File: src/rtl/cbuf_write_arbiter_pkg.sv
// cbuf_write_arbiter_pkg
//   Shared types and helpers for the circular-buffer write arbiter.
//   state_t : arbiter FSM encoding (S_IDLE / S_BURST)
//   u_log2  : ceil(log2(v)), never less than 1, so counters stay at least 1 bit wide
package cbuf_write_arbiter_pkg;

    typedef enum logic {
        S_IDLE  = 1'b0,
        S_BURST = 1'b1
    } state_t;

    function automatic int u_log2(input int v);
        int r;
        r = 1;
        while ((1 << r) < v) r++;
        return r;
    endfunction

endpackage

File: src/rtl/cbuf_write_arbiter_rr_pick.sv
// rr_pick
//   Combinational round-robin selector. Returns the first set bit of i_valid
//   searching upward from i_last+1, wrapping modulo N_REQ.
// Ports
//   i_valid  per-requester valid vector
//   i_last   index granted most recently
//   o_idx    selected index (0 when nothing is valid)
//   o_any    any bit of i_valid set
module rr_pick #(
    parameter int N_REQ = 4,
    parameter int IDX_W = 2
) (
    input  logic [N_REQ-1:0] i_valid,
    input  logic [IDX_W-1:0] i_last,
    output logic [IDX_W-1:0] o_idx,
    output logic             o_any
);

    logic [31:0] w_cand;

    // Walk the offsets from farthest to nearest, so the nearest valid
    // candidate is the last one assigned and therefore wins.
    always_comb begin
        o_idx  = '0;
        w_cand = '0;
        for (int k = N_REQ; k >= 1; k--) begin
            w_cand = (32'(i_last) + 32'(k)) % 32'(N_REQ);
            if (i_valid[w_cand[IDX_W-1:0]]) o_idx = w_cand[IDX_W-1:0];
        end
    end

    assign o_any = |i_valid;

endmodule

File: src/rtl/circullar_buffer.sv
// circullar_buffer
//   Single-clock FIFO ring. Holds BUFFER_SIZE-1 words because one slot is
//   kept empty to tell full from empty. BUFFER_SIZE must be a power of two,
//   so the pointers wrap naturally.
// Ports
//   i_clk, i_rst_n       clock, async active-low reset (empties the ring)
//   i_write_en, i_data   push a word
//   i_read_en            pop the head word
//   o_data               head word, combinational (stale when empty)
//   o_level              occupancy
//   o_overrun            push on a full ring with no pop; the word is dropped
//   o_underrun           pop on an empty ring; the pointer does not move
module circullar_buffer
    import cbuf_write_arbiter_pkg::*;
#(
    parameter int DATA_WIDTH  = 8,
    parameter int BUFFER_SIZE = 256
) (
    input  logic                               i_clk,
    input  logic                               i_rst_n,
    input  logic                               i_write_en,
    input  logic                               i_read_en,
    input  logic [DATA_WIDTH-1:0]              i_data,
    output logic [DATA_WIDTH-1:0]              o_data,
    output logic [u_log2(BUFFER_SIZE)-1:0]     o_level,
    output logic                               o_overrun,
    output logic                               o_underrun
);

    localparam int AW = u_log2(BUFFER_SIZE);

    logic [DATA_WIDTH-1:0] r_mem [BUFFER_SIZE];
    logic [AW-1:0]         r_wr_ptr;
    logic [AW-1:0]         r_rd_ptr;
    logic                  w_full;
    logic                  w_empty;
    logic                  w_do_wr;
    logic                  w_do_rd;

    assign o_level = r_wr_ptr - r_rd_ptr;
    assign w_full  = (o_level == AW'(BUFFER_SIZE - 1));
    assign w_empty = (o_level == '0);

    // A push on a full ring is accepted only when a pop frees a slot in
    // the same cycle.
    assign w_do_wr    = i_write_en & (~w_full | i_read_en);
    assign w_do_rd    = i_read_en & ~w_empty;
    assign o_overrun  = i_write_en & w_full & ~i_read_en;
    assign o_underrun = i_read_en & w_empty;
    assign o_data     = r_mem[r_rd_ptr];

    always_ff @(posedge i_clk) begin
        if (w_do_wr) r_mem[r_wr_ptr] <= i_data;
    end

    always_ff @(posedge i_clk or negedge i_rst_n) begin
        if (!i_rst_n) begin
            r_wr_ptr <= '0;
            r_rd_ptr <= '0;
        end else begin
            if (w_do_wr) r_wr_ptr <= r_wr_ptr + 1'b1;
            if (w_do_rd) r_rd_ptr <= r_rd_ptr + 1'b1;
        end
    end

endmodule

File: src/rtl/cbuf_write_arbiter.sv
// cbuf_write_arbiter
//   Round-robin arbiter that shares one circullar_buffer write port between
//   N_REQ producers. Each grant accepts at most MAX_BURST words. The buffer
//   read side is presented as a valid/ready stream. The arbiter drives both
//   buffer enables, so neither overrun nor underrun happens in normal use.
// Ports
//   i_clk, i_rst_n   clock, async active-low reset (also resets the buffer)
//   i_wr_valid       per-requester word valid
//   i_wr_data        requester i at [i*DATA_WIDTH +: DATA_WIDTH]
//   o_wr_ready       per-requester accept, at most one bit high
//   o_rd_valid       buffer non-empty
//   o_rd_data        buffer head word
//   i_rd_ready       consumer accept
//   o_level          buffer occupancy
//   o_grant          one-hot current grant, zero while idle
//   o_fault          sticky: the buffer saw an overrun or underrun
module cbuf_write_arbiter
    import cbuf_write_arbiter_pkg::*;
#(
    parameter int DATA_WIDTH  = 8,
    parameter int BUFFER_SIZE = 256,
    parameter int N_REQ       = 4,
    parameter int MAX_BURST   = 4
) (
    input  logic                              i_clk,
    input  logic                              i_rst_n,
    input  logic [N_REQ-1:0]                  i_wr_valid,
    input  logic [N_REQ*DATA_WIDTH-1:0]       i_wr_data,
    output logic [N_REQ-1:0]                  o_wr_ready,
    output logic                              o_rd_valid,
    output logic [DATA_WIDTH-1:0]             o_rd_data,
    input  logic                              i_rd_ready,
    output logic [u_log2(BUFFER_SIZE)-1:0]    o_level,
    output logic [N_REQ-1:0]                  o_grant,
    output logic                              o_fault
);

    localparam int BURST_W = u_log2(MAX_BURST);
    localparam int IDX_W   = u_log2(N_REQ);
    localparam int LVL_W   = u_log2(BUFFER_SIZE);

    state_t               r_state, w_state_nxt;
    logic [IDX_W-1:0]     r_idx,   w_idx_nxt;
    logic [IDX_W-1:0]     r_last,  w_last_nxt;
    logic [BURST_W-1:0]   r_cnt,   w_cnt_nxt;
    logic                 r_fault;

    logic [IDX_W-1:0]     w_pick_idx;
    logic                 w_pick_any;
    logic [LVL_W-1:0]     w_level;
    logic                 w_rd_fire;
    logic                 w_wr_fire;
    logic                 w_full;
    logic                 w_in_burst;
    logic                 w_gnt_valid;
    logic [DATA_WIDTH-1:0] w_wr_data;
    logic                 w_overrun;
    logic                 w_underrun;

    rr_pick #(
        .N_REQ (N_REQ),
        .IDX_W (IDX_W)
    ) u_rr_pick (
        .i_valid (i_wr_valid),
        .i_last  (r_last),
        .o_idx   (w_pick_idx),
        .o_any   (w_pick_any)
    );

    circullar_buffer #(
        .DATA_WIDTH  (DATA_WIDTH),
        .BUFFER_SIZE (BUFFER_SIZE)
    ) u_buf (
        .i_clk      (i_clk),
        .i_rst_n    (i_rst_n),
        .i_write_en (w_wr_fire),
        .i_read_en  (w_rd_fire),
        .i_data     (w_wr_data),
        .o_data     (o_rd_data),
        .o_level    (w_level),
        .o_overrun  (w_overrun),
        .o_underrun (w_underrun)
    );

    // Read only from a non-empty buffer: a pop on empty would return a
    // stale word even if a push lands in the same cycle.
    assign o_rd_valid = (w_level != '0);
    assign w_rd_fire  = o_rd_valid & i_rd_ready;
    assign o_level    = w_level;

    // A concurrent pop frees a slot, so a full buffer may still take a word.
    assign w_full      = (w_level == LVL_W'(BUFFER_SIZE - 1)) & ~w_rd_fire;
    assign w_in_burst  = (r_state == S_BURST);
    assign w_gnt_valid = i_wr_valid[r_idx];
    assign o_grant     = w_in_burst ? (N_REQ'(1) << r_idx) : '0;
    assign o_wr_ready  = o_grant & {N_REQ{~w_full}};
    assign w_wr_fire   = w_in_burst & w_gnt_valid & ~w_full;
    assign w_wr_data   = i_wr_data[r_idx*DATA_WIDTH +: DATA_WIDTH];
    assign o_fault     = r_fault;

    always_ff @(posedge i_clk or negedge i_rst_n) begin
        if (!i_rst_n) begin
            r_state <= S_IDLE;
            r_idx   <= '0;
            r_last  <= IDX_W'(N_REQ - 1);
            r_cnt   <= '0;
            r_fault <= 1'b0;
        end else begin
            r_state <= w_state_nxt;
            r_idx   <= w_idx_nxt;
            r_last  <= w_last_nxt;
            r_cnt   <= w_cnt_nxt;
            r_fault <= r_fault | w_overrun | w_underrun;
        end
    end

    // A burst also ends when the requester drops valid after its last word;
    // that is seen one cycle later as valid low, costing one dead cycle.
    // While full the grant holds with the count frozen.
    always_comb begin
        w_state_nxt = r_state;
        w_idx_nxt   = r_idx;
        w_last_nxt  = r_last;
        w_cnt_nxt   = r_cnt;
        case (r_state)
            S_IDLE: begin
                if (w_pick_any) begin
                    w_idx_nxt   = w_pick_idx;
                    w_last_nxt  = w_pick_idx;
                    w_cnt_nxt   = '0;
                    w_state_nxt = S_BURST;
                end
            end
            S_BURST: begin
                if (!w_gnt_valid) begin
                    w_state_nxt = S_IDLE;
                end else if (w_wr_fire) begin
                    if (r_cnt == BURST_W'(MAX_BURST - 1)) begin
                        w_cnt_nxt   = '0;
                        w_state_nxt = S_IDLE;
                    end else begin
                        w_cnt_nxt = r_cnt + 1'b1;
                    end
                end
            end
            default: w_state_nxt = S_IDLE;
        endcase
    end

endmodule
File: config.mk
export PLATFORM = asap7
export DESIGN_NAME = cbuf_write_arbiter
export DESIGN_NICKNAME = d
export VERILOG_FILES = /design/src/rtl/cbuf_write_arbiter_pkg.sv /design/src/rtl/cbuf_write_arbiter_rr_pick.sv /design/src/rtl/circullar_buffer.sv /design/src/rtl/cbuf_write_arbiter.sv
export SDC_FILE = /design/constraint.sdc
export NUM_CORES = 2
export LEC_CHECK = 0
export BUFFER_PORTS_ARGS = -buffer_cell BUFx4_ASAP7_75t_R
export CAP_MARGIN = 20
export CORE_MARGIN = 1
export CORE_UTILIZATION = 55
export CORNER = BC
export DETAILED_ROUTE_END_ITERATION = 10
export PLACE_DENSITY = 0.73
export SLEW_MARGIN = 25
export SYNTH_ARGS = -nofsm -noshare
export SYNTH_HDL_FRONTEND = slang
export SYNTH_SLANG_ARGS = --single-unit
File: constraint.sdc
# times in ps, capacitances in fF
create_clock -name i_clk -period 605 [get_ports i_clk]
set_input_delay 151.25 -clock i_clk [delete_from_list [all_inputs] [get_ports i_clk]]
set_output_delay 151.25 -clock i_clk [all_outputs]
set_load 10 [all_outputs]
; ---- Word-level counts from Yosys, hierarchy flattened
; Memories as Yosys holds them, arrays and structs flattened.
; Cells that the tools add are included.
[word_totals]
ff_bits = 24
ramBits = 2048
mem_count = 1
inputBits = 39
[mem_list]
columns = memory, depth, word_bits, rd, rd_ports_with_merged_regs, wr, line_no
row1 = u_buf.r_mem, 256, 8, 1, 0, 1, circullar_buffer.sv:32  ; logic [DATA_WIDTH-1:0] r_mem [BUFFER_SIZE];
[op_classes]
mux = 27
n_lt_le_gt_ge = 5
n_eq_ne = 5
addsub = 8
shift = 2
bitwise = 18
n_reduce_logical = 5
[ops]
columns = operator, n
row1 = 32-bit by 6-bit variable part select with 8-bit output, 1
row2 = 8-bit by 1-bit adder with 8-bit output (second input constant), 2
row3 = 2-bit two-way mux, 8
row4 = 2-bit by 3-bit < comparator with 1-bit output (second input constant), 5
row5 = 1-bit two-way mux, 11
row6 = 1-bit binary-select mux with 2-bit select, 5
row7 = 1-bit bitwise AND, 9
row8 = 8-bit equality test (second input constant), 1
row9 = 8-bit zero test, 1
row10 = 8-bit nonzero test, 1
row11 = 8-bit subtractor, 1
row12 = 2-bit by 1-bit adder with 2-bit output (second input constant), 3
row13 = 2-bit by 1-bit != test with 1-bit output (second input constant), 3
row14 = 1-bit NOT, 5
row15 = 2-bit adder (second input constant), 2
row16 = 4-bit bitwise AND, 1
row17 = 4-bit two-way mux, 1
row18 = 2-bit one-hot mux with 2 select lines, 1
row19 = 4-bit OR reduction, 1
row20 = 1-bit by 2-bit << shifter with 4-bit output (first input constant), 1
row21 = 1-bit bitwise OR, 3
row22 = 3-bit AND reduction, 1
row23 = 2-bit equality test (second input constant), 1
row24 = 1-bit one-hot mux with 2 select lines, 1
row25 = 2-bit AND reduction, 1

; ---- Logic depth before layout (Yosys ltp)
[depth]
ltp_word = 11
depth_mapped = 18

; ---- Modules after synthesis
; From an unflattened synthesis, not the netlist that was laid out.
[unflattened]
hier_cells = 11948
area_unflattened_um2 = 1483.909
[by_module_without_submodules]
columns = mod, instances, cells_each, area_per_inst_um2
row1 = circullar_buffer, 1, 11814, 1469.722
row2 = cbuf_write_arbiter, 1, 118, 12.889
row3 = rr_pick, 1, 16, 1.298

; ---- Least setup slack after synthesis
; Ideal clock, no wire load.
[synth_timing]
kind = register to output
from = register u_buf.r_rd_ptr[1]
to = output port o_wr_ready[0]
n_path_buf = 5
path_stages_with_launch = 14
required_ps = 453.8
t_arrival_ps = 475.4
path_slack_ps = -21.6
cell_sequence = DFFASRHQNx1 BUFx2 INVx1 BUFx2 BUFx2 BUFx2 BUFx2 FAx1 INVx1 OR4x1 OR5x1 OR4x1 AND2x2 AND3x1
[synth_between]
elab_chain_cells = 7
[synth_rtl]
columns = element, line_no
row1 = "start, declared", circullar_buffer.sv:34  ; logic [AW-1:0] r_rd_ptr;
row2 = "start signal, assigned", circullar_buffer.sv:62  ; if (w_do_rd) r_rd_ptr <= r_rd_ptr + 1'b1;
row3 = 8-bit subtractor *, circullar_buffer.sv:40  ; assign o_level = r_wr_ptr - r_rd_ptr;
row4 = named net o_level[1], cbuf_write_arbiter.sv:33  ; output logic [u_log2(BUFFER_SIZE)-1:0] o_level,
row5 = 8-bit nonzero test, cbuf_write_arbiter.sv:87  ; assign o_rd_valid = (w_level != '0);
row6 = 1-bit bitwise AND, cbuf_write_arbiter.sv:88  ; assign w_rd_fire = o_rd_valid & i_rd_ready;
row7 = 1-bit NOT, cbuf_write_arbiter.sv:92  ; assign w_full = (w_level == LVL_W'(BUFFER_SIZE - 1)) & ~w_rd_fire;
row8 = 1-bit bitwise AND *, cbuf_write_arbiter.sv:92
row9 = 1-bit NOT *, cbuf_write_arbiter.sv:96  ; assign o_wr_ready = o_grant & {N_REQ{~w_full}};
row10 = 4-bit bitwise AND *, cbuf_write_arbiter.sv:96
row11 = "end, declared", cbuf_write_arbiter.sv:29  ; output logic [N_REQ-1:0] o_wr_ready,
; Mark *: on every way through the listed nets, which the timed path passes. The rest lies on a longest branch.

; ---- Final worst setup path
[layout_timing]
from = register u_buf.r_rd_ptr[1]
to = output port o_rd_data[4]
[layout_between]
elab_chain_cells = 1
[layout_rtl]
columns = element, line_no
row1 = memory read 256 x 8 bit, n/a
row2 = "end, declared", cbuf_write_arbiter.sv:31  ; output logic [DATA_WIDTH-1:0] o_rd_data,
; No other way between the ends.

==> flow_summary.json <==
{
  "finalHoldWorstSlack_ps": 34.77,
  "n_antenna_cell": 0,
  "r2r_end": "u_buf.r_mem[21][0]$_DFFE_PP_",
  "first_iter_violations": 3488,
  "fin_crit_sh": 1.044,
  "fin_nets": 11480,
  "r2r_setup_slack_ps": 95,
  "synth_ff_type": "DFFHQNx1",
  "cts_sinks": 2071,
  "grt_usage": 0.1644,
  "final_area_um2": 1590,
  "die-area_um2": 3042,
  "drc": 0,
  "yosysSeqAreaShare": 0.3900,
  "nFillCells": 13570,
  "grt_pass1_vias": 99700,
  "die_w_um": 55.15,
  "relSlewSlack": 0.2166,
  "htreeDepth": 3,
  "setup_slack_ps": -26.62,
  "worstSkewPairLatency_ps": 90,
  "utilization": 0.5660,
  "worstSetupStartpointType": "flop",
  "place_area_um2": 1508,
  "violations": "negative setup slack",
  "ios": 65,
  "slew_violations": 0,
  "p_leak_nw": 1106,
  "synth_warnings": 1,
  "synthMostInstantiatedCell": "DFFHQNx1",
  "synth_common_cells": "DFFHQNx1, AOI21x1, AND3x1",
  "yosysUniqueCellTypes": 45,
  "post-dp-hpwl_mm": 27.65,
  "root_buffer": "BUFx16f",
  "status": "finished, violations left",
  "core_um2": 2809,
  "hold_path.startpoint": "u_buf.r_mem[175][7]$_DFFE_PP_",
  "r2r_cells": 13,
  "cts-buffers-inserted": 105,
  "fmax_mhz": 1583,
  "crit_path_end_kind": "output pin",
  "viasPerCell": 9.673,
  "hp-class": "flop to flop",
  "ys_ff_latch": 2071,
  "die_y_um": 55.15,
  "synthToLayoutAreaGrowth_pct": 2.325,
  "drive_gt1_frac": 0.1936,
  "crit_fanout": 53,
  "finClkSkew_ps": 10.52,
  "netlist_instances": 12160,
  "cts_tree": "built",
  "gr-total-overflow": 0,
  "ir_drop_mv": 11.16,
  "io_buffers": 63,
  "dp_slack_ps": 70.07,
  "syn_area_um2": 1554,
  "rr_startpoint": "u_buf.r_rd_ptr[1]$_DFFE_PN0P_",
  "maxCapViolations": 0,
  "synth_top_area_frac": 0.3843,
  "syn_area_per_cell_um2": 0.1278,
  "start_util": 0.5531,
  "wl_m3_mm": 21.63,
  "synth_area_leader_cell": "DFFHQNx1",
  "dpl.cell_count": 11860,
  "critical_path_class": "flop to output pin",
  "fin_tns_setup_ps": -138.1,
  "setup_viol": 7,
  "hold_path_end": "u_buf.r_mem[175][7]$_DFFE_PP_",
  "async_flop_share": 0.01111,
  "wl_m2_mm": 13.88,
  "grt_max_degree": 93,
  "worstPathArrival_ps": 480,
  "gp_congestion": 0.6224,
  "ant_nets": 0,
  "cts.path.max_buffers": 3,
  "rows": 196,
  "hold_depth": 1,
  "finalNonFillerCells": 12120,
  "wirelength_mm": 44.16,
  "grt_pass1_wl_mm": 62.27,
  "rsz0062_at_grt": "true",
  "firstDrtPassIters": 5,
  "routedWlPerCell_um": 3.644,
  "required_ps": 454,
  "cellPowerDensity_nw_per_um2": 14320,
  "hold_violations": 0,
  "wl_m4_mm": 7.140,
  "clkTransAtPathRegs_ps": 16,
  "power_mw": 22.77,
  "hold_buffers": 0,
  "worstMarginPinSlew_ps": 250.7,
  "synth_area_leaders": "DFFHQNx1, AOI21x1, AND3x1",
  "fin_crit_ps": 631.6,
  "vias": 117200
}
-- power breakdown --
group          switching, mW  total (mW)  internal, mW
Sequential             0.446        6.47          6.03
Clock                   1.98        4.98          3.00
Combinational           7.33        11.3          3.99
Total                   9.75        22.8          13.0
-- critical path, stage by stage, from the launching register on --
cell	delay (ps)
DFFASRHQNx1	48
BUFx6f	18
BUFx4f	16
INVx8	12
BUFx10	27
OA211x2	57
OR3x1	21
AO21x1	18
AND3x2	20
OA33x2	27
OA21x2	21
OA211x2	34
BUFx6f	21
-- worst max-delay path by stage --
stage	startpoint	cells past startpoint	endpoint
after floorplan	u_buf.r_rd_ptr[1]$_DFFE_PN0P_	13	o_wr_ready[0]
after detailed placement	u_buf.r_rd_ptr[1]$_DFFE_PN0P_	10	o_wr_ready[0]
after global placement	u_buf.r_rd_ptr[1]$_DFFE_PN0P_	10	o_rd_data[5]
after global routing	u_buf.r_rd_ptr[1]$_DFFE_PN0P_	11	o_rd_data[3]
final	u_buf.r_rd_ptr[1]$_DFFE_PN0P_	12	o_rd_data[4]
after CTS	u_buf.r_rd_ptr[0]$_DFFE_PN0P_	9	o_rd_data[3]
-- state kept, by name, indices dropped and copies added (netlist names) --
name and count:
u_buf.r_mem 2048, u_buf.r_rd_ptr 8, u_buf.r_wr_ptr 8, r_cnt 2
r_idx 2, r_last 2, r_state 1
-- cell usage in the layout, fill, tap and decap left out, drive strengths merged, types with 2 or more instances in the layout --
master     synthesis  final
AND2             132    132
AND3            1404   1404
AND4             673    673
AO21              89     89
AO211              2      2
AO22               3      3
AO221              2      2
AO32               2      2
AO33              24     24
AOI21           1899   1899
AOI22              2      2
BUF             1287    593
CKINVDC            0      4
DFFASRHQN         23     23
DFFHQN          2048   2048
INV             1058   1093
MAJ                2      2
NAND2           1234   1234
NAND3              2      2
NOR2              32     32
NOR3               2      2
OA21             147    147
OA211           1038   1038
OA222              2      2
OA31               2      2
OA33              20     20
OAI21            174    174
OR2               25     25
OR3              686    686
OR4              116    116
TIEHI              1     23
XNOR2             22     22
-- final cells by class --
type | count | area, um2 | share of cell area
Timing Repair Buffer | 433 | 58.13 | 0.03656
Sequential cell | 2071 | 605.9 | 0.3811
Multi-Input combinational cell | 7742 | 796.9 | 0.5013
Tie cell | 24 | 1.050 | 0.0006603
Inverter | 1058 | 46.52 | 0.02926
Clock buffer | 160 | 59.28 | 0.03729
Tap cell | 590 | 17.20 | 0.01082
Clock inverter | 39 | 4.855 | 0.003054
-- repair_timing --
action | CTS | global route
gates resized for setup | 145 | 82
gates cloned | 13 | 23
setup buffers | 14 | 4
pin swaps | 22 | 42
endpoints found under the hold margin | 0 | 0
setup endpoints to repair | 12 | 8
-- layer usage --
metal,GRT usage,part of all wire,vias to the layer above
M2,0.3751,0.31,64850
M1,-,-,41030
M5,0.03363,0.033,41
M7,0,0,-
M4,0.05748,0.16,892
M6,0.0005633,0.0010,2
M3,0.3362,0.49,10390
-- kinds of logic (layout without fill, tap and decap cells) --
kind of cell	count (synthesis)	count (layout)	synth area share
AND/OR/NAND/NOR	4308	4308	0.2554
AO/OA/AOI/OAI	3409	3409	0.2543
buffers and inverters	2345	1690	0.09776
flip-flops	2071	2071	0.3900
XOR/XNOR	22	22	0.002280
adder cells (fa/ha/maj)	3	3	0.0003003
other	2	24	0.00005630
Note: power is estimated with default switching activity, not from simulation.
